--- config.mk ---
export PLATFORM = asap7
export DESIGN_NAME = led_matrix_scan_flat
export DESIGN_NICKNAME = d
export VERILOG_FILES = /design/src/rtl/led_matrix_scan_pkg.sv /design/src/rtl/led_matrix_scan_if.sv /design/src/rtl/led_matrix_scan_slot_timer.sv /design/src/rtl/led_matrix_scan.sv /design/src/flat_wrapper.sv
export SDC_FILE = /design/constraint.sdc
export NUM_CORES = 1
export LEC_CHECK = 0
export BUFFER_PORTS_ARGS = -buffer_cell BUFx2_ASAP7_75t_R
export CAP_MARGIN = 20
export CORE_MARGIN = 2
export CORE_UTILIZATION = 30
export CORNER = TC
export CTS_BUF_LIST = BUFx8_ASAP7_75t_R
export DETAILED_ROUTE_END_ITERATION = 8
export GPL_TIMING_DRIVEN = 1
export PLACE_DENSITY_LB_ADDON = 0.12
export SETUP_SLACK_MARGIN = 40.0
export SYNTH_ARGS = -nofsm -noshare
export SYNTH_HDL_FRONTEND = slang
export SYNTH_SLANG_ARGS = --single-unit
--- constraint.sdc ---
# times in ps, capacitances in fF
create_clock -name clk -period 350 [get_ports clk]
set_input_delay 0 -clock clk [delete_from_list [all_inputs] [get_ports clk]]
set_output_delay 0 -clock clk [all_outputs]
set_load 0.5 [all_outputs]
--- src/rtl/led_matrix_scan_pkg.sv ---
// Shared types and sizing helpers for the LED row-scan driver.
// Imported by the slot timer, the load interface and the top level.
package led_scan_pkg;

    typedef enum logic {
        S_BLANK = 1'b0,
        S_LIT   = 1'b1
    } phase_e;

    localparam int MAX_LVL = 8;

    function automatic int cnt_w(input int slot);
        return (slot > 1) ? $clog2(slot) : 1;
    endfunction

    function automatic int row_w(input int rows);
        return (rows > 1) ? $clog2(rows) : 1;
    endfunction

    // Brightness codes above MAX_LVL saturate to full duty.
    function automatic logic [3:0] clamp_lvl(input logic [3:0] b);
        return (b > 4'(MAX_LVL)) ? 4'(MAX_LVL) : b;
    endfunction

endpackage

--- src/rtl/led_matrix_scan_if.sv ---
// Frame-load port between the picture generator (master) and the scanner (slave).
// A frame is taken when load and load_ready are both high on a clock edge.
interface led_matrix_scan_if #(
    parameter int ROWS = 8,
    parameter int COLS = 8
);
    logic [ROWS*COLS-1:0] pic_r;
    logic [ROWS*COLS-1:0] pic_g;
    logic                 load;
    logic                 load_ready;

    modport master (output pic_r, output pic_g, output load, input load_ready);
    modport slave  (input pic_r, input pic_g, input load, output load_ready);
endinterface

--- src/rtl/led_matrix_scan_slot_timer.sv ---
// Row-slot timer: owns the in-slot counter, the row index and the blank/lit phase,
// and decodes the brightness step plus slot-start and frame-wrap strobes.
module led_slot_timer
    import led_scan_pkg::*;
#(
    parameter int BLANK = 4,
    parameter int STEP  = 32,
    parameter int ROWS  = 8
) (
    input  logic                     clk,
    input  logic                     rst,
    output phase_e                   o_phase,
    output logic [2:0]               o_step,
    output logic [row_w(ROWS)-1:0]   o_row,
    output logic                     o_slot_start,
    output logic                     o_frame_wrap
);
    localparam int SLOT = BLANK + 8 * STEP;
    localparam int CW   = cnt_w(SLOT);
    localparam int RW   = row_w(ROWS);

    logic [CW-1:0] r_cnt;
    logic [CW-1:0] w_cnt_nxt;
    logic [RW-1:0] r_row;
    logic [RW-1:0] w_row_nxt;
    phase_e        r_state;
    phase_e        w_state_nxt;
    logic          w_cnt_wrap;
    logic [CW-1:0] w_offset;

    assign w_cnt_wrap = (r_cnt == CW'(SLOT - 1));
    assign w_offset   = r_cnt - CW'(BLANK);

    // NOTE: every signal gets its default before the case so no path leaves it unassigned (no latch).
    always_comb begin
        w_cnt_nxt   = r_cnt + CW'(1);
        w_row_nxt   = r_row;
        w_state_nxt = r_state;
        if (w_cnt_wrap) begin
            w_cnt_nxt = '0;
            w_row_nxt = (r_row == RW'(ROWS - 1)) ? '0 : r_row + RW'(1);
        end
        case (r_state)
            S_BLANK: if (w_cnt_nxt == CW'(BLANK)) w_state_nxt = S_LIT;
            S_LIT:   if (w_cnt_wrap)              w_state_nxt = S_BLANK;
            default:                              w_state_nxt = S_BLANK;
        endcase
    end

    // NOTE: state registers use non-blocking assignments so all flops update from pre-edge values.
    always_ff @(posedge clk) begin
        if (rst) begin
            r_cnt   <= '0;
            r_row   <= '0;
            r_state <= S_BLANK;
        end else begin
            r_cnt   <= w_cnt_nxt;
            r_row   <= w_row_nxt;
            r_state <= w_state_nxt;
        end
    end

    assign o_phase      = r_state;
    assign o_step       = (r_state == S_LIT) ? 3'(w_offset / CW'(STEP)) : 3'd0;
    assign o_row        = r_row;
    assign o_slot_start = (r_cnt == '0);
    assign o_frame_wrap = w_cnt_wrap && (r_row == RW'(ROWS - 1));

endmodule

--- src/rtl/led_matrix_scan.sv ---
// Row-scan driver for red/green LED dot-matrix panels with per-row blanking,
// 9-level brightness and a double-buffered frame that swaps only at frame wrap.
module led_matrix_scan
    import led_scan_pkg::*;
#(
    parameter int ROWS  = 8,
    parameter int COLS  = 8,
    parameter int BLANK = 4,
    parameter int STEP  = 32
) (
    input  logic                clk,
    input  logic                rst,
    led_matrix_scan_if.slave    frame_if,
    input  logic [3:0]          bright,
    output logic [ROWS-1:0]     n_row,
    output logic [COLS-1:0]     col_r,
    output logic [COLS-1:0]     col_g,
    output logic                frame_start
);
    localparam int RW = row_w(ROWS);

    typedef logic [ROWS-1:0][COLS-1:0] frame_t;

    frame_t        r_act_r;
    frame_t        r_act_g;
    frame_t        r_pend_r;
    frame_t        r_pend_g;
    logic          r_pend_v;
    logic [3:0]    r_lvl;

    phase_e        w_phase;
    logic [2:0]    w_step;
    logic [RW-1:0] w_row;
    logic          w_slot_start;
    logic          w_frame_wrap;
    logic          w_load_acc;
    logic          w_lit;

    led_slot_timer #(
        .BLANK (BLANK),
        .STEP  (STEP),
        .ROWS  (ROWS)
    ) u_timer (
        .clk          (clk),
        .rst          (rst),
        .o_phase      (w_phase),
        .o_step       (w_step),
        .o_row        (w_row),
        .o_slot_start (w_slot_start),
        .o_frame_wrap (w_frame_wrap)
    );

    assign frame_if.load_ready = !r_pend_v;
    assign w_load_acc          = frame_if.load && !r_pend_v;
    assign w_lit               = (w_phase == S_LIT) && ({1'b0, w_step} < r_lvl);

    // NOTE: the frame buffers are plain registers, so they are cleared by reset and power up dark.
    always_ff @(posedge clk) begin
        if (rst) begin
            r_act_r  <= '0;
            r_act_g  <= '0;
            r_pend_r <= '0;
            r_pend_g <= '0;
            r_pend_v <= 1'b0;
        end else begin
            // A swap cycle always sees pend_v high, so it can never coincide with a load.
            if (w_frame_wrap && r_pend_v) begin
                r_act_r  <= r_pend_r;
                r_act_g  <= r_pend_g;
                r_pend_v <= 1'b0;
            end else if (w_load_acc) begin
                r_pend_r <= frame_if.pic_r;
                r_pend_g <= frame_if.pic_g;
                r_pend_v <= 1'b1;
            end
        end
    end

    always_ff @(posedge clk) begin
        if (rst) begin
            r_lvl <= '0;
        end else if (w_slot_start) begin
            r_lvl <= clamp_lvl(bright);
        end
    end

    // Outputs are the registered decode of the current counter position.
    always_ff @(posedge clk) begin
        if (rst) begin
            n_row       <= '1;
            col_r       <= '0;
            col_g       <= '0;
            frame_start <= 1'b0;
        end else begin
            n_row       <= (w_phase == S_LIT) ? ~(ROWS'(1) << w_row) : '1;
            col_r       <= w_lit ? r_act_r[w_row] : '0;
            col_g       <= w_lit ? r_act_g[w_row] : '0;
            frame_start <= w_slot_start && (w_row == '0);
        end
    end

endmodule
--- src/flat_wrapper.sv ---
// flat-port wrapper written by rule: the top's interface ports become plain ports
module led_matrix_scan_flat import led_scan_pkg::*;
#(
    parameter int ROWS  = 8,
    parameter int COLS  = 8,
    parameter int BLANK = 4,
    parameter int STEP  = 32
)
  (clk, rst, bright, n_row, col_r, col_g, frame_start, frame_if_pic_r, frame_if_pic_g, frame_if_load, frame_if_load_ready);
  led_matrix_scan_if #(.ROWS(ROWS), .COLS(COLS)) frame_if_i ();
  input  logic clk;
  input  logic rst;
  input  logic [3:0] bright;
  output logic [ROWS-1:0] n_row;
  output logic [COLS-1:0] col_r;
  output logic [COLS-1:0] col_g;
  output logic frame_start;
  input wire logic [$bits(frame_if_i.pic_r)-1:0] frame_if_pic_r;
  input wire logic [$bits(frame_if_i.pic_g)-1:0] frame_if_pic_g;
  input wire logic [$bits(frame_if_i.load)-1:0] frame_if_load;
  output wire logic [$bits(frame_if_i.load_ready)-1:0] frame_if_load_ready;
  assign frame_if_i.pic_r = frame_if_pic_r;
  assign frame_if_i.pic_g = frame_if_pic_g;
  assign frame_if_i.load = frame_if_load;
  assign frame_if_load_ready = frame_if_i.load_ready;
  led_matrix_scan #(.ROWS(ROWS), .COLS(COLS), .BLANK(BLANK), .STEP(STEP)) u_core (.clk(clk), .rst(rst), .frame_if(frame_if_i), .bright(bright), .n_row(n_row), .col_r(col_r), .col_g(col_g), .frame_start(frame_start));
endmodule
--- asap7_excerpts/config.mk ---
# Some lines of asap7/config.mk
# The design's config.mk overrides what is set with ?=.
export DONT_USE_CELLS          = *x1p*_ASAP7* *xp*_ASAP7*
export DONT_USE_CELLS          += SDF* ICG*
export IO_PLACER_H             ?= M4
export IO_PLACER_V             ?= M5
export MIN_ROUTING_LAYER       ?= M2
export MIN_CLK_ROUTING_LAYER   ?= M4
export MAX_ROUTING_LAYER       ?= M7
--- asap7_excerpts/tech.lef ---
# Some lines of asap7/lef/asap7_tech_1x_201209.lef
LAYER M1
  TYPE ROUTING ;
  DIRECTION VERTICAL ;
  PITCH 0.036 ;
  WIDTH 0.018 ;
END M1
LAYER M2
  TYPE ROUTING ;
  DIRECTION HORIZONTAL ;
  WIDTH 0.018 ;
  PITCH 0.045 0.036 ;
END M2
LAYER M3
  TYPE ROUTING ;
  DIRECTION VERTICAL ;
  PITCH 0.036 ;
  WIDTH 0.018 ;
END M3
LAYER M4
  TYPE ROUTING ;
  DIRECTION HORIZONTAL ;
  PITCH 0.048 ;
  WIDTH 0.024 ;
END M4
LAYER M5
  TYPE ROUTING ;
  DIRECTION VERTICAL ;
  PITCH 0.048 ;
  WIDTH 0.024 ;
END M5
LAYER M6
  TYPE ROUTING ;
  DIRECTION HORIZONTAL ;
  PITCH 0.064 ;
  WIDTH 0.032 ;
END M6
LAYER M7
  TYPE ROUTING ;
  DIRECTION VERTICAL ;
  PITCH 0.064 ;
  WIDTH 0.032 ;
  TYPE ROUTING ;
  DIRECTION VERTICAL ;
END M7
# Some lines of asap7/lef/asap7sc7p5t_28_R_1x_220121a.lef
SITE asap7sc7p5t
  CLASS CORE ;
  SIZE 0.054 BY 0.270 ;
END asap7sc7p5t
--- asap7_excerpts/setRC.tcl ---
# Some lines of asap7/setRC.tcl
# kohm/um and fF/um, for estimates until the routed wires are extracted.
set_layer_rc -layer M2 -resistance 4.62311E-02 -capacitance 1.84542E-01
set_layer_rc -layer M3 -resistance 3.63251E-02 -capacitance 1.53955E-01
set_layer_rc -layer M4 -resistance 2.03083E-02 -capacitance 1.89434E-01
set_layer_rc -layer M5 -resistance 1.93005E-02 -capacitance 1.71593E-01
set_layer_rc -layer M6 -resistance 1.18619E-02 -capacitance 1.76146E-01
set_layer_rc -layer M7 -resistance 1.25311E-02 -capacitance 1.47030E-01
set_wire_rc -signal -resistance 3.23151E-02 -capacitance 1.73323E-01
set_wire_rc -clock -resistance 5.13971E-02 -capacitance 1.44549E-01
--- asap7_excerpts/cells.lib ---
/* An excerpt, not the whole library; the values are those that the flow read. It holds, for a
   selection of cell families, the type with the most instances after synthesis of run 1. It also
   covers part of the worst setup path after synthesis of run 1. Delay tables are given for some
   arcs of that path. Where several tables fit an arc's edges, the slowest sets its delay; tables
   that set no delay on this path are left out. Units and nominal conditions, the same in each file,
   are given once. Everything else is left out. */
/* asap7/lib/NLDM/asap7sc7p5t_INVBUF_RVT_TT_nldm_220122.lib.gz */
library (asap7sc7p5t_INVBUF_RVT_TT_nldm_211120) {
  delay_model : table_lookup;
  capacitive_load_unit (1,ff);
  leakage_power_unit : "1pW";
  time_unit : "1ps";
  voltage_unit : "1V";
  input_threshold_pct_fall : 50;
  input_threshold_pct_rise : 50;
  nom_temperature : 25;
  nom_voltage : 0.7;
  output_threshold_pct_fall : 50;
  output_threshold_pct_rise : 50;
  slew_lower_threshold_pct_fall : 10;
  slew_lower_threshold_pct_rise : 10;
  slew_upper_threshold_pct_fall : 90;
  slew_upper_threshold_pct_rise : 90;
  operating_conditions (PVT_0P7V_25C) {
    process : 1;
    temperature : 25;
    voltage : 0.7;
  }
  lu_table_template (delay_template_7x7_x1) {
    variable_1 : input_net_transition;
    variable_2 : total_output_net_capacitance;
  }
  cell (BUFx12f_ASAP7_75t_R) {
    area : 0.26244;
    pin (Y) {
      direction : output;
      function : "A";
      timing () {
        related_pin : "A";
        timing_sense : positive_unate;
        timing_type : combinational;
        cell_fall (delay_template_7x7_x1) {
          index_1 ("5, 10, 20, 40, 80, 160, 320");
          index_2 ("5.76, 11.52, 23.04, 46.08, 92.16, 184.32, 368.64");
          values ( \
            "16.2531, 18.6136, 22.5512, 29.5339, 42.7988, 68.9533, 121.104", \
            "18.1214, 20.4883, 24.4453, 31.4325, 44.7167, 70.8636, 122.995", \
            "21.6225, 23.9807, 27.9103, 34.9016, 48.1752, 74.3416, 126.496", \
            "27.5888, 30.0249, 34.0631, 41.1239, 54.4568, 80.5981, 132.747", \
            "35.7581, 38.3931, 42.6129, 49.87, 63.2443, 89.4197, 141.538", \
            "46.9161, 49.8208, 54.4359, 61.9201, 75.4442, 101.596, 153.748", \
            "62.2664, 65.6266, 70.7808, 78.7848, 92.6449, 118.666, 170.649" \
          );
        }
      }
    }
    pin (A) {
      direction : input;
      capacitance : 2.34288;
    }
  }
  cell (BUFx2_ASAP7_75t_R) {
    area : 0.0729;
    leakage_power () {
      value : 136.426;
    }
    pin (Y) {
      direction : output;
      function : "A";
    }
    pin (A) {
      direction : input;
      capacitance : 0.534279;
    }
  }
  cell (INVx1_ASAP7_75t_R) {
    area : 0.04374;
    leakage_power () {
      value : 51.1588;
    }
    pin (Y) {
      direction : output;
      function : "!A";
    }
    pin (A) {
      direction : input;
      capacitance : 0.619928;
    }
  }
}
/* asap7/lib/NLDM/asap7sc7p5t_OA_RVT_TT_nldm_211120.lib.gz */
library (asap7sc7p5t_OA_RVT_TT_nldm_211120) {
  lu_table_template (delay_template_7x7_x1) {
    variable_1 : input_net_transition;
    variable_2 : total_output_net_capacitance;
  }
  cell (OA211x2_ASAP7_75t_R) {
    area : 0.11664;
    leakage_power () {
      value : 158.446;
    }
    pin (Y) {
      direction : output;
      function : "(A1 * B * C) + (A2 * B * C)";
      timing () {
        related_pin : "B";
        timing_sense : positive_unate;
        timing_type : combinational;
        when : "(A1 * !A2 * C)";
        cell_rise (delay_template_7x7_x1) {
          index_1 ("5, 10, 20, 40, 80, 160, 320");
          index_2 ("1.44, 2.88, 5.76, 11.52, 23.04, 46.08, 92.16");
          values ( \
            "26.8818, 31.0281, 37.9467, 50.1632, 73.3095, 118.95, 209.947", \
            "28.1596, 32.3016, 39.224, 51.4423, 74.5994, 120.24, 211.237", \
            "30.5514, 34.6914, 41.607, 53.8302, 76.9886, 122.632, 213.629", \
            "35.2752, 39.3389, 46.2939, 58.5393, 81.6918, 127.335, 218.341", \
            "41.9264, 46.1961, 53.2508, 65.6439, 88.9359, 134.556, 225.561", \
            "51.2386, 55.7007, 62.8966, 75.3575, 98.6888, 144.629, 235.633", \
            "61.6495, 66.6284, 74.2375, 86.9493, 110.284, 155.894, 247.075" \
          );
        }
      }
    }
    pin (A1) {
      direction : input;
      capacitance : 0.488092;
    }
    pin (A2) {
      direction : input;
      capacitance : 0.516908;
    }
    pin (B) {
      direction : input;
      capacitance : 0.393812;
    }
    pin (C) {
      direction : input;
      capacitance : 0.404454;
    }
  }
}
/* asap7/lib/NLDM/asap7sc7p5t_SEQ_RVT_TT_nldm_220123.lib */
library (asap7sc7p5t_SEQ_RVT_TT_nldm_220123) {
  cell (DFFHQNx1_ASAP7_75t_R) {
    area : 0.2916;
    leakage_power () {
      value : 229.737;
    }
    pin (QN) {
      direction : output;
      function : "IQN";
    }
    pin (CLK) {
      direction : input;
      capacitance : 0.474736;
    }
    pin (D) {
      direction : input;
      capacitance : 0.558822;
    }
    ff (IQN,IQNN) {
      clocked_on : "CLK";
      next_state : "!D";
    }
  }
}
/* asap7/lib/NLDM/asap7sc7p5t_SIMPLE_RVT_TT_nldm_211120.lib.gz */
library (asap7sc7p5t_SIMPLE_RVT_TT_nldm_211120) {
  lu_table_template (delay_template_7x7_x1) {
    variable_1 : input_net_transition;
    variable_2 : total_output_net_capacitance;
  }
  cell (NAND2x1_ASAP7_75t_R) {
    area : 0.08748;
    leakage_power () {
      value : 91.2355;
    }
    pin (Y) {
      direction : output;
      function : "(!A) + (!B)";
    }
    pin (A) {
      direction : input;
      capacitance : 0.990183;
    }
    pin (B) {
      direction : input;
      capacitance : 0.990331;
    }
  }
  cell (NAND2x2_ASAP7_75t_R) {
    area : 0.1458;
    pin (Y) {
      direction : output;
      function : "(!A) + (!B)";
      timing () {
        related_pin : "A";
        timing_sense : negative_unate;
        timing_type : combinational;
        cell_fall (delay_template_7x7_x1) {
          index_1 ("5, 10, 20, 40, 80, 160, 320");
          index_2 ("1.44, 2.88, 5.76, 11.52, 23.04, 46.08, 92.16");
          values ( \
            "7.44226, 9.55739, 13.724, 22.0059, 38.5354, 71.5759, 137.668", \
            "8.75903, 10.8969, 15.0795, 23.3684, 39.9211, 72.9752, 139.046", \
            "10.524, 13.0343, 17.5274, 25.8367, 42.3793, 75.4706, 141.546", \
            "13.0704, 16.1821, 21.4643, 30.6183, 47.2899, 80.4041, 146.417", \
            "16.0607, 20.2998, 27.0578, 38.0637, 56.6664, 90.0525, 155.718", \
            "18.7953, 24.8894, 34.2498, 48.8534, 71.4222, 108.513, 175.372", \
            "19.6311, 28.3298, 41.7867, 62.012, 92.0841, 137.895, 212.646" \
          );
        }
      }
    }
    pin (A) {
      direction : input;
      capacitance : 1.92205;
    }
    pin (B) {
      direction : input;
      capacitance : 2.03952;
    }
  }
}
---- After elaboration in Yosys (flattened, before gate mapping) ----
Cells that the tools add are included.
storage, ports and cells
  bits in registers ....................... 299
  input port bits ......................... 135
  logic and storage cells ................. 78
cells by class
  add/sub/neg operators ................... 3
  $lt $le $gt $ge ......................... 3
  equal/unequal tests ..................... 3
  shift operators ......................... 1
  muxes and demuxes ....................... 11
  bitwise operators ....................... 4
  reduce and logical (&&, ||, !) cells .... 12
operators by type and width
  kind                                                                  count
  8-bit binary-select mux with 3-bit select                             2
  8-bit two-way mux                                                     2
  9-bit by 1-bit adder with 9-bit output, second input constant         1
  9-bit by 3-bit == test with 1-bit output, second input constant       1
  9-bit == test, second input constant                                  1
  9-bit logical NOT                                                     1
  9-bit two-way mux                                                     1
  8-bit inverter                                                        1
  1-bit by 3-bit << shifter with 8-bit output, first input constant     1
  8-bit by 3-bit subtractor with 8-bit output, second input constant    1
  3-bit two-way mux                                                     2
  2-bit OR reduction                                                    3
  1-bit logical AND                                                     5
  4-bit greater-than comparator, second input constant                  1
  3-bit by 4-bit < comparator with 1-bit output                         1
  3-bit by 4-bit < comparator with 1-bit output, second input constant  1
  4-bit two-way mux                                                     1
  3-bit by 1-bit adder with 3-bit output, second input constant         1
  3-bit == test, second input constant                                  1
  3-bit logical NOT                                                     1
  1-bit inverter                                                        3
  1-bit two-way mux                                                     2
  1-bit one-hot mux with 2 select lines                                 1
  2-bit AND reduction                                                   1
  1-bit logical NOT                                                     1

---- Longest topological paths before layout ----
Gate-level depths: netlist of run 1.
  word-level depth ........................ 6
  mapped depth ............................ 9

---- By module ----
Synthesis of run 1 repeated with hierarchy kept, for this count alone.
second synthesis, totals
  cells, all modules ...................... 1374
  area, all modules ....................... 185.239 µm²
by module, submodules not included
  module           times used  cells an instance  area each (µm²)  seq. area each (µm²)
  led_matrix_scan  1           1308               176.039          83.398
  led_slot_timer   1           66                 9.200            3.791

---- Worst setup path before layout of run 1 ----
Ideal clock, no wire load.
  kind .................................... register to register
  from .................................... register u_core.u_timer.r_cnt[4]
  to ...................................... register u_core.r_act_g[0] (netlist name)
  library setup time ...................... 20.1 ps
  arrival time ............................ 286.3 ps
  required time ........................... 329.9 ps
  path slack .............................. 43.6 ps
  cell stages (with the launch flop) ...... 9
  path buffers ............................ 3
  period minus slack after synthesis ...... 306.4 ps
  path through ............................ DFFHQNx1 > AND4x1 > BUFx6f > NAND2x2 > OR5x2 > BUFx12f > BUFx12f > NAND2x1 > OA211x2
on the way
  word-level cells in the longest chain between the ends .. 3
ends and longest elaborated chain
  what                    line                              source
  start, declared         led_matrix_scan_slot_timer.sv:22  logic [CW-1:0] r_cnt;
  start signal, assigned  led_matrix_scan_slot_timer.sv:57  r_cnt <= w_cnt_nxt;
  9-bit == test           led_matrix_scan_slot_timer.sv:31  assign w_cnt_wrap = (r_cnt == CW'(SLOT - 1));
  1-bit logical AND       led_matrix_scan_slot_timer.sv:67  assign o_frame_wrap = w_cnt_wrap && (r_row == RW'(ROWS - 1));
  1-bit logical AND       led_matrix_scan.sv:67             if (w_frame_wrap && r_pend_v) begin
  end signal, assigned    led_matrix_scan.sv:69             r_act_g <= r_pend_g;
  end, declared           led_matrix_scan.sv:25             frame_t r_act_g;
No other way between the ends.
A chain may end at the register's enable or synchronous reset.

---- Final worst setup path of run 1 ----
  from .................................... register u_core.u_timer.r_cnt[5]
  to ...................................... register u_core.r_act_r[38] (netlist name)
on the way
  word-level cells in the longest chain between the ends .. 3
ends and longest elaborated chain
  what                  line                              source
  9-bit == test         led_matrix_scan_slot_timer.sv:31
  1-bit logical AND     led_matrix_scan_slot_timer.sv:67
  1-bit logical AND     led_matrix_scan.sv:67
  end signal, assigned  led_matrix_scan.sv:68             r_act_r <= r_pend_r;
  end, declared         led_matrix_scan.sv:24             frame_t r_act_r;
No other way between the ends.

---- Use of the excerpt's cells after synthesis of run 1 ----
cells by type
  cell                           count  total area (µm²)
  NAND2x1                        329    28.781
  OA211x2                        323    37.675
  DFFHQNx1                       299    87.188
  INVx1                          169    7.392
  BUFx2                          95     6.926
  BUFx12f                        6      1.575
  NAND2x2                        1      0.146
  types not in the excerpt (21)  145    14.711
  all cells                      1367   184.393

---- Worst setup path after synthesis of run 1, arc by arc ----
Ideal clock, no wire load.
launch
  kind .................................... register to register
  clock arrival at the launching flip-flop .. 0.0 ps
arcs
  cell      timing arc  transitions   input slew (ps)  load capacitance (fF)  cell delay (ps)
  DFFHQNx1  CLK to QN   rise to rise  0.0              4.25                   64.3
  AND4x1    C to Y      rise to rise  48.4             1.20                   39.2
  BUFx6f    A to Y      rise to rise  19.5             6.35                   22.4
  NAND2x2   A to Y      rise to fall  13.8             1.58                   9.7
  OR5x2     C to Y      fall to fall  12.8             4.17                   63.8
  BUFx12f   A to Y      fall to fall  30.3             16.73                  28.9
  BUFx12f   A to Y      fall to fall  16.0             9.90                   21.9
  NAND2x1   B to Y      fall to rise  11.3             0.39                   9.2
  OA211x2   B to Y      rise to rise  15.5             0.56                   26.9
end of the path
  arrival time ............................ 286.3 ps
  required time ........................... 329.9 ps
  path slack .............................. 43.6 ps

==> impl_metrics.env, run 1 <==
export IMPL_yosysWarnings=1
export IMPL_diodes=0
export IMPL_drive_gt1_share_pct=57.56
export IMPL_fin_crit_sh_pct=87.24
export IMPL_insertion_delay_ps=83
export IMPL_cts_path_max_buffers=3
export IMPL_drc=0
export IMPL_ys_seq_area_share_pct=47.28
export IMPL_die_y_microns=28.79
export IMPL_fp_dieW_microns=28.79
export IMPL_fp_coreArea_sq_um=607.7
export IMPL_crit_required_ps=419
export IMPL_crit_path_start="u_core.u_timer.r_cnt[5]"
export IMPL_dp_cells=1634
export IMPL_rsz0062_at_grt="true"
export IMPL_portBuffers=160
export IMPL_syn_inst=1367
export IMPL_drv_slew=0
export IMPL_routed_via_density=6.440
export IMPL_wl_m2_microns=2198
export IMPL_synth_compound_gate_area_share_pct=21.18
export IMPL_worst_pin_slew_ps=108.2
export IMPL_fill_cells=3049
export IMPL_start_util_pct=30.34
export IMPL_wl_m3_microns=2113
export IMPL_max_clock_freq_ghz=3.275
export IMPL_period_minus_slack_ps=305.3
export IMPL_grt_max_degree=136
export IMPL_layout_cells_non_filler=2253
export IMPL_syn_cell_area_sq_um=184.4
export IMPL_wl_m4_microns=274
export IMPL_area_delta_synth_final_pct=35.67
export IMPL_synthFlopType="DFFHQNx1"
export IMPL_post_drt_wl_per_cell_microns=2.119
export IMPL_synth_nets=1502
export IMPL_synth_common_cells="NAND2x1 (329), OA211x2 (323), DFFHQNx1 (299)"
export IMPL_hold_viol_final=0
export IMPL_crit_path_max_fanout=12
export IMPL_r2r_start="u_core.u_timer.r_cnt[5]"
export IMPL_crit_type="reg -> reg"
export IMPL_num_vias=14510
export IMPL_cpLargestDelayFamily="simple AND/OR/NAND/NOR gates"
export IMPL_drt_iter0_drc=383
export IMPL_fp_row_count=91
export IMPL_path_buf_inv=3
export IMPL_slowest_stage="OR5x2"
export IMPL_start_kind="flip-flop"
export IMPL_status="completed"
export IMPL_worstPathArrival_ps=375
export IMPL_setup_tns_ps=0
export IMPL_yosys_area_share_simple_pct=21.02
export IMPL_nets=2181
export IMPL_fin_skew_ps=5.177
export IMPL_antenna_left=0
export IMPL_slew_headroom_pct=66.20
export IMPL_cts_buffers=40
export IMPL_leakage_uw=0.2510
export IMPL_die_area_sq_um=829.0
export IMPL_async_flop_share_pct=0
export IMPL_cts_sinks=299
export IMPL_synth_top_cell_by_area="DFFHQNx1"
export IMPL_routed_wl_microns=4774
export IMPL_htreeDepth=2
export IMPL_synth_area_leaders="DFFHQNx1 (47%), OA211x2 (20%), NAND2x1 (16%)"
export IMPL_synth_fa_ha_area_share_pct=0
export IMPL_cts_root_buf="BUFx8"
export IMPL_ir_drop_mv=2.351
export IMPL_grt_usage_pct=6.281
export IMPL_clkTransAtPathRegs_ps=15
export IMPL_grt_pass1_vias=12630
export IMPL_cp_end_kind="flip-flop"
export IMPL_synth_xor_area_share_pct=0.6958
export IMPL_hold_start="bright[3]"
export IMPL_gr_total_overflow=0
export IMPL_cpPeakStageDelay_ps=65
export IMPL_ioPinCount=161
export IMPL_grt_pass1_wl_microns=6779
export IMPL_synth_seq_cells=299
export IMPL_drtPass1Iterations=4
export IMPL_setup_viol=0
export IMPL_dp_hpwl_microns=2941
export IMPL_yosys_area_top_type_share_pct=47.28
export IMPL_ys_types=28
export IMPL_max_cap_violations=0
export IMPL_synth_avg_cell_area_sq_um=0.1349
export IMPL_cts_tree="done"
export IMPL_synth_comb_area_leader="compound AO/OA/AOI/OAI gates"
export IMPL_p_per_area_mw_per_mm2=8929
export IMPL_place_gp_congestion=0.5325
export IMPL_yosysMostFrequentCell="NAND2x1"
export IMPL_crit_path_cell_trace="AND4x2 > NAND2x2 > OR5x2 > BUFx6f > BUFx3 > BUFx16f > NAND2x1 > OA211x2"
export IMPL_hold_class="in -> reg"
[cell families after synthesis]
logic type             count (synthesis)
AO/OA/AOI/OAI                        336
flip-flops                           299
buffers and inverters                289
XOR/XNOR                               8
AND/OR/NAND/NOR                      435
[final timing paths]
| path | to | slack [ps] | cells after the start |
|---|---|---|---|
| max | u_core.r_act_r[38] | 45 | 8 |
| min reg2reg | u_core.u_timer.r_cnt[0] | 71 | 1 |
| max reg2reg | u_core.r_act_r[38] | 45 | 8 |
| min | u_core.r_lvl[3] | 10 | 5 |
[timing repair]
item	4_1_cts	5_1_grt
setup endpoints to repair	1	78
endpoints found under the hold margin	139	139
setup buffers	0	7
cloned	0	9
resized for setup	2	37
pin swaps	0	32
hold buffers	342	193
[per-layer routing]
| metal | up-vias | track usage [%] |
|---|---|---|
| M7 | - | 0 |
| M6 | 0 | 0 |
| M5 | 2 | 1.882 |
| M4 | 147 | 1.744 |
| M3 | 499 | 11.44 |
| M2 | 7887 | 15.69 |
| M1 | 5974 | - |
[sequential cells by signal, summed over array words and instances (netlist names), 4 cells and up]
name	cells
u_core.u_timer.r_cnt	9
u_core.r_pend_g	64
u_core.r_pend_r	64
u_core.r_lvl	4
u_core.n_row	8
u_core.col_r	8
u_core.col_g	8
u_core.r_act_r	64
u_core.r_act_g	64
[placed cells by master, fill, tap and decap left out, types with 4 or more instances in the layout]
cell	synthesis	layout
BUFx2	95	695
OA211x2	323	323
DFFHQNx1	299	298
AND3x1	10	10
OR2x2	5	5
OR5x1	4	4
BUFx16f	0	8
BUFx8	0	50
XNOR2x2	5	5
NOR2x1	7	7
AO21x1	4	4
NAND2x1	329	299
OR3x1	47	47
INVx1	169	183
BUFx6f	4	14
OA21x2	5	5
AND4x1	18	17
AND2x2	7	7
NAND2x2	1	31
BUFx3	4	35
[worst min-delay path: cells and delay by family]
family | cells | cell delay (ps)
buffers and inverters | 3 | 48
and+or+nand+nor | 1 | 19
AOI/OAI and AO/OA | 1 | 22
[area by class of cell]
type / count / area [sq um] / share of cell area [%]
clock buffer: 50 / 8.748 / 3.497
clock inverter: 17 / 0.8165 / 0.3264
sequential: 299 / 87.22 / 34.86
multi-input combinational: 779 / 80.86 / 32.32
timing repair buffer: 757 / 59.78 / 23.90
inverter: 169 / 7.436 / 2.972
tap: 182 / 5.307 / 2.121
[stage by stage]
stage / hold WS [ps] / area [sq um] / util, % / setup WS (ps) / power, uW
after floorplan: 19.14 / 184.4 / - / 43.61 / 1245
after global placement: 35.77 / 195.8 / 32.22 / 41.10 / 1292
after detailed placement: 35.87 / 195.8 / 32.22 / 37.77 / 1292
after CTS: -55.63 / 230.3 / 37.90 / 42.73 / 2215
after global routing: 4.052 / 250.2 / 41.17 / 35.71 / 2306
final: 9.621 / 250.2 / 41.17 / 44.67 / 2234
[power by group]
part / switching [uW] / internal, uW
Sequential: 31.2 / 1060
Combinational: 108 / 172
Clock: 370 / 491
Power figures use the tool's default switching activity.
==> run 2: changes to the inputs <==
--- a/config.mk
+++ b/config.mk
@@ -5,6 +5,7 @@
 export SDC_FILE = /design/constraint.sdc
 export NUM_CORES = 1
 export LEC_CHECK = 0
+export ABC_AREA = 1
 export BUFFER_PORTS_ARGS = -buffer_cell BUFx2_ASAP7_75t_R
 export CAP_MARGIN = 20
 export CORE_MARGIN = 2
@@ -12,6 +13,7 @@
 export CORNER = TC
 export CTS_BUF_LIST = BUFx8_ASAP7_75t_R
 export DETAILED_ROUTE_END_ITERATION = 8
+export GPL_ROUTABILITY_DRIVEN = 0
 export GPL_TIMING_DRIVEN = 1
 export PLACE_DENSITY_LB_ADDON = 0.12
 export SETUP_SLACK_MARGIN = 40.0
==> run 2 against run 1 <==
First-iteration DRC count shrank 45%. Maximum frequency grew 1.5%. Register-to-register slack gained 4 ps. Power shrank 1.6%. Largest power group unchanged. Combinational power shrank 7.9%.
==> impl_metrics.env, run 2 <==
export IMPL_status="completed"
export IMPL_area_delta_synth_final_pct=32.57
export IMPL_yosys_area_top_type_share_pct=45.63
export IMPL_ioPinCount=161
export IMPL_worstPathArrival_ps=378
export IMPL_p_per_area_mw_per_mm2=8679
export IMPL_drv_slew=0
export IMPL_max_cap_violations=0
export IMPL_syn_cell_area_sq_um=191.1
export IMPL_wl_m2_microns=1973
export IMPL_synth_seq_cells=299
export IMPL_synth_top_cell_by_area="DFFHQNx1"
export IMPL_setup_tns_ps=0
export IMPL_htreeDepth=2
export IMPL_synth_comb_area_leader="simple AND/OR/NAND/NOR gates"
export IMPL_final_cell_mix="BUFx2 (694), DFFHQNx1 (299), INVx1 (189)"
export IMPL_grt_pass1_wl_microns=6882
export IMPL_finish_instance_area_sq_um=253.3
export IMPL_cp_end_kind="flip-flop"
export IMPL_synth_area_leaders="DFFHQNx1 (46%), OA21x2 (8.7%), NOR2x1 (8.2%)"
export IMPL_fin_skew_ps=4.430
export IMPL_rsz0062_at_grt="false"
export IMPL_wl_m4_microns=268
export IMPL_cts_buffers=39
export IMPL_synth_compound_gate_area_share_pct=22.01
export IMPL_diodes=0
export IMPL_leakage_uw=0.2427
export IMPL_drtPass1Iterations=4
export IMPL_ys_types=25
export IMPL_internal_power_uw=1701
export IMPL_p_switching_uw=497.4
export IMPL_period_minus_slack_ps=300.9
export IMPL_syn_inst=1448
export IMPL_ir_drop_mv=2.311
export IMPL_power_share_switching_pct=22.62
export IMPL_routed_via_density=5.878
export IMPL_seqPwrFrac_pct=49.8
export IMPL_start_util_pct=30.57
export IMPL_fin_crit_sh_pct=85.96
export IMPL_grt_usage_pct=6.169
export IMPL_die_area_sq_um=854.8
export IMPL_gr_total_overflow=0
export IMPL_synth_nets=1583
export IMPL_slew_headroom_pct=58.93
export IMPL_p_comb_share_pct=11.7
export IMPL_drive_gt1_share_pct=57.63
export IMPL_crit_type="reg -> reg"
export IMPL_cts_root_buf="BUFx8"
export IMPL_crit_top_cell="NAND2x2"
export IMPL_placed_area_sq_um=203.9
export IMPL_grt_max_degree=61
export IMPL_die_y_microns=29.24
export IMPL_routed_wl_microns=4605
export IMPL_nets=2261
export IMPL_wl_m3_microns=2159
export IMPL_post_drt_wl_per_cell_microns=1.934
export IMPL_setup_viol=0
export IMPL_synth_avg_cell_area_sq_um=0.1320
export IMPL_ys_seq_area_share_pct=45.63
export IMPL_synth_common_cells="DFFHQNx1 (299), NOR2x1 (180), INVx1 (178)"
export IMPL_insertion_delay_ps=83
export IMPL_final_common_cell="BUFx2"
export IMPL_antenna_left=0
export IMPL_worst_pin_slew_ps=131.4
export IMPL_pwr_share_clk_pct=38.5
export IMPL_hold_viol_final=0
export IMPL_grt_pass1_vias=12900
export IMPL_synthFlopType="DFFHQNx1"
export IMPL_dp_hpwl_microns=2941
export IMPL_cts_sinks=299
export IMPL_num_vias=14000
export IMPL_clkTransAtPathRegs_ps=14
export IMPL_yosys_area_share_simple_pct=22.42
export IMPL_portBuffers=160
export IMPL_ff2ff_setup_slack_ps=49
export IMPL_yosysMostFrequentCell="DFFHQNx1"
export IMPL_synth_xor_area_share_pct=0.5875
export IMPL_yosysWarnings=1
export IMPL_start_kind="flip-flop"
export IMPL_max_clock_freq_ghz=3.324
export IMPL_cts_path_max_buffers=3
export IMPL_crit_path_cell_trace="NAND2x2 > INVx2 > NAND2x2 > INVx2 > AND4x2 > NAND2x2 > BUFx6f > BUFx6f > AND2x2 > OA21x2"
export IMPL_fp_dieW_microns=29.24
export IMPL_drt_iter0_drc=210
export IMPL_drc=0
export IMPL_async_flop_share_pct=0
export IMPL_cpPeakStageDelay_ps=66
export IMPL_slowest_stage="DFFHQNx1"
export IMPL_crit_required_ps=427
export IMPL_fp_row_count=92
export IMPL_synth_fa_ha_area_share_pct=0
export IMPL_cts_tree="done"
export IMPL_hold_class="in -> reg"
export IMPL_fp_coreArea_sq_um=625.1
export IMPL_crit_path_max_fanout=32
==> run 2: cell types whose count changed after synthesis, moves of 19 or more <==
cell     before  now
AND2x2        7  137
AO22x1        0   64
BUFx2        95   76
BUFx6f        4   25
NAND2x1     329  146
NOR2x1        7  180
OA211x2     323  129
OA21x2        5  162
OR3x1        47    8
==> run 2: logic make-up (layout without fill, tap and decap cells) <==
family | Yosys count | in the layout
xor gates and xnor gates | 7 | 7
and+or+nand+nor | 485 | 485
AOI/OAI and AO/OA | 373 | 373
DFF | 299 | 299
buffers and inverters | 284 | 986
==> run 2: final timing paths <==
| kind | cells past startpoint | endpoint | from |
|---|---|---|---|
| setup / recovery | 10 | u_core.r_act_r[56] | u_core.u_timer.r_cnt[5] |
| hold / removal | 5 | u_core.r_lvl[2] | rst |
| setup reg to reg | 10 | u_core.r_act_r[56] | u_core.u_timer.r_cnt[5] |
| hold reg to reg | 1 | u_core.u_timer.r_cnt[0] | u_core.u_timer.r_cnt[0] |
==> run 2: layout make-up <==
| type | count | area [sq um] |
|---|---|---|
| multi-input combinational | 865 | 86.37 |
| clock inverter | 16 | 0.7582 |
| fill | 3103 | 371.7 |
| inverter | 180 | 7.946 |
| tap | 231 | 6.736 |
| sequential | 299 | 87.19 |
| clock buffer | 49 | 8.573 |
| timing repair buffer | 741 | 55.75 |
==> run 2: layer usage <==
layer  vias up  global-route usage [%]  part of all wire, %
M1        6024                       -                    -
M2        7390                   14.37                   43
M3         421                   12.09                   47
M4         159                   1.673                  5.8
M5           2                   1.924                  4.4
M6           0                       0                    0
M7           -                       0                    0
==> run 2: power groups by stage <==
stage	clock, uW	sequential (uW)	combinational (uW)
floorplan	0	1120	112
global placement	0	1130	147
detailed placement	0	1120	147
CTS	864	1100	226
global route	900	1100	272
finish	846	1090	258
==> run 2: per-stage QoR <==
step	power [uW]	worst slack, ps	util [%]	instances	hold WS [ps]
3_5_place_dp	1272	23.48	32.62	1775	29.04
5_1_grt	2267	42.64	40.53	2381	1.120
4_1_cts	2186	41.84	38.46	2211	-54.52
2_1_floorplan	1230	59.06	-	1448	9.436
3_3_place_gp	1273	27.60	32.62	1775	28.99
6_report	2199	49.13	40.53	2381	7.609
==> run 2: worst max-delay path, delay by kind of cell (launching register included) <==
| kind | cells | cell delay [ps] |
|---|---|---|
| DFF | 1 | 66 |
| buffers and inverters | 4 | 73 |
| and+or+nand+nor | 5 | 115 |
| AOI/OAI and AO/OA | 1 | 23 |
==> run 2: repair_timing <==
| item | CTS | global route |
|---|---|---|
| endpoints found under the hold margin | 140 | 140 |
| setup endpoints to repair | 121 | 109 |
| cloned | 0 | 0 |
| pin swaps | 1 | 2 |
| setup buffers | 2 | 5 |
| gates resized for setup | 0 | 8 |
| hold buffers | 369 | 165 |
==> run 3: changes to the inputs <==
==> constraint.sdc (replaced) <==
# times in ps, capacitances in fF
create_clock -name clk -period 350 [get_ports clk]
set_input_delay 105 -clock clk [delete_from_list [all_inputs] [get_ports clk]]
set_output_delay 105 -clock clk [all_outputs]
set_load 0.5 [all_outputs]
==> run 3 against run 2 <==
Die area stayed put. Non-clock buffer count is 531 lower. Combinational power is 42% lower. Via count is 15% lower. Critical path depth stayed put. Maximum frequency is 0.74% lower. Sequential power hardly changed.
==> impl_metrics.env, run 3 (synthesized netlist as in run 2, its figures left out) <==
export IMPL_status="completed"
export IMPL_grt_pass1_wl_microns=6501
export IMPL_grt_usage_pct=5.968
export IMPL_seqPwrFrac_pct=52.4
export IMPL_path_buf_inv=4
export IMPL_ff2ff_setup_slack_ps=47
export IMPL_p_total_uw=2089
export IMPL_cp_end_kind="flip-flop"
export IMPL_reg2reg_depth=10
export IMPL_crit_path_max_fanout=35
export IMPL_pwr_share_clk_pct=40.5
export IMPL_grt_max_degree=45
export IMPL_final_cell_mix="DFFHQNx1 (299), INVx1 (191), NOR2x1 (180)"
export IMPL_p_comb_share_pct=7.2
export IMPL_cpPeakStageDelay_ps=63
export IMPL_routed_wl_microns=4346
export IMPL_grt_pass1_vias=11170
export IMPL_period_minus_slack_ps=303.1
export IMPL_die_y_microns=29.24
export IMPL_max_cap_violations=0
export IMPL_ioPinCount=161
export IMPL_internal_power_uw=1612
export IMPL_crit_top_cell="NAND2x2"
export IMPL_gr_total_overflow=0
export IMPL_fp_row_count=92
export IMPL_nets=1731
export IMPL_final_common_cell="DFFHQNx1"
export IMPL_post_drt_wl_per_cell_microns=2.348
export IMPL_fin_hold_ws_ps=46.85
export IMPL_drt_iter0_drc=246
export IMPL_r2r_start="u_core.u_timer.r_cnt[5]"
export IMPL_cts_path_max_buffers=3
export IMPL_hold_end="u_core.r_lvl[1]"
export IMPL_setup_viol=0
export IMPL_ir_drop_mv=2.284
export IMPL_start_kind="flip-flop"
export IMPL_cts_buffers=40
export IMPL_fp_coreArea_sq_um=625.1
export IMPL_slowest_stage="DFFHQNx1"
export IMPL_dp_hpwl_microns=3003
export IMPL_hold_class="in -> reg"
export IMPL_fin_crit_sh_pct=86.60
export IMPL_reg2reg_to="u_core.r_act_g[3]"
export IMPL_routed_via_density=6.423
export IMPL_worst_pin_slew_ps=115.4
export IMPL_diodes=0
export IMPL_rsz0062_at_grt="true"
export IMPL_fp_dieW_microns=29.24
export IMPL_crit_required_ps=426
export IMPL_worstPathArrival_ps=379
export IMPL_p_switching_uw=476.9
export IMPL_cts_root_buf="BUFx8"
export IMPL_portBuffers=160
export IMPL_power_share_switching_pct=22.82
export IMPL_fin_skew_ps=5.138
export IMPL_drc=0
export IMPL_setup_tns_ps=0
export IMPL_slew_headroom_pct=63.95
export IMPL_drtPass1Iterations=4
export IMPL_crit_path_cell_trace="NAND2x2 > INVx2 > NAND2x2 > INVx2 > AND4x2 > NAND2x2 > BUFx6f > BUFx12f > AND2x2 > OA21x2"
export IMPL_cts_sinks=299
export IMPL_start_util_pct=30.57
export IMPL_htreeDepth=2
export IMPL_clkTransAtPathRegs_ps=15
export IMPL_leakage_uw=0.2050
export IMPL_num_vias=11890
export IMPL_hold_viol_final=0
export IMPL_holdPathStages=3
export IMPL_antenna_left=0
export IMPL_cts_tree="done"
export IMPL_area_delta_synth_final_pct=12.66
export IMPL_hold_start="bright[1]"
export IMPL_fill_cells=2960
export IMPL_drv_slew=0
export IMPL_cpLargestDelayFamily="simple AND/OR/NAND/NOR gates"
export IMPL_insertion_delay_ps=83
export IMPL_crit_type="reg -> reg"
export IMPL_drive_gt1_share_pct=43.64
export IMPL_max_clock_freq_ghz=3.299
export IMPL_p_per_area_mw_per_mm2=9706
export IMPL_die_area_sq_um=854.8
-- run 3: through the flow --
| stage | cells | setup WS, ps | utilization (%) | area, sq um |
|---|---|---|---|---|
| after floorplan | 1448 | 59.06 | - | 191.1 |
| after detailed placement | 1781 | 32.58 | 32.75 | 204.7 |
| after CTS | 1849 | 43.68 | 34.26 | 214.1 |
| final | 1851 | 46.89 | 34.44 | 215.3 |
| after global placement | 1781 | 33.04 | 32.75 | 204.7 |
| after global routing | 1851 | 39.24 | 34.44 | 215.3 |
-- run 3: worst min-delay path, delay by kind of cell --
family	cells	cell delay (ps)
compound gates	1	9
buf+inv	1	15
simple gates	1	12
-- run 3: what timing repair did --
action	in CTS	in global routing
resized for setup	0	18
hold buffers	0	0
endpoints found under the setup margin	82	114
setup buffers	2	2
-- run 3: metal layers --
layer | up-vias | wire [microns] | GRT usage, %
M7 | - | 0 | 0
M6 | 0 | 0 | 0
M5 | 0 | 231 | 2.273
M4 | 166 | 274 | 2.044
M3 | 379 | 1878 | 10.77
M2 | 6380 | 1961 | 14.26
M1 | 4964 | - | -
-- run 3: how the worst max path moves through the flow --
| stage | from | end | cells after the start |
|---|---|---|---|
| after floorplan | u_core.u_timer.r_cnt[4] | u_core.col_g[0] | 10 |
| after global routing | u_core.u_timer.r_cnt[5] | u_core.r_act_g[1] | 10 |
| after global placement | u_core.u_timer.r_cnt[4] | u_core.r_act_r[59] | 10 |
| after detailed placement | u_core.u_timer.r_cnt[4] | u_core.r_act_g[50] | 10 |
| final | u_core.u_timer.r_cnt[5] | u_core.r_act_g[3] | 10 |
| after CTS | u_core.u_timer.r_cnt[5] | u_core.r_act_g[56] | 10 |
-- run 3: layout make-up --
| type | instances | area (sq um) | share of cell area [%] |
|---|---|---|---|
| inverters | 180 | 7.946 | 3.691 |
| well taps | 231 | 6.736 | 3.129 |
| clock buffers | 48 | 8.398 | 3.901 |
| flip-flops and latches | 299 | 87.19 | 40.50 |
| clock inverters | 18 | 0.8748 | 0.4064 |
| repair buffers | 210 | 17.93 | 8.330 |
| multi-input cells | 865 | 86.20 | 40.04 |
-- run 3: power groups by stage --
stage          Clock, uW  Combinational, uW  Sequential (uW)
6_report             845                150             1090
4_1_cts              868                152             1100
3_3_place_gp           0                150             1130
5_1_grt              902                159             1100
2_1_floorplan          0                112             1120
3_5_place_dp           0                151             1130
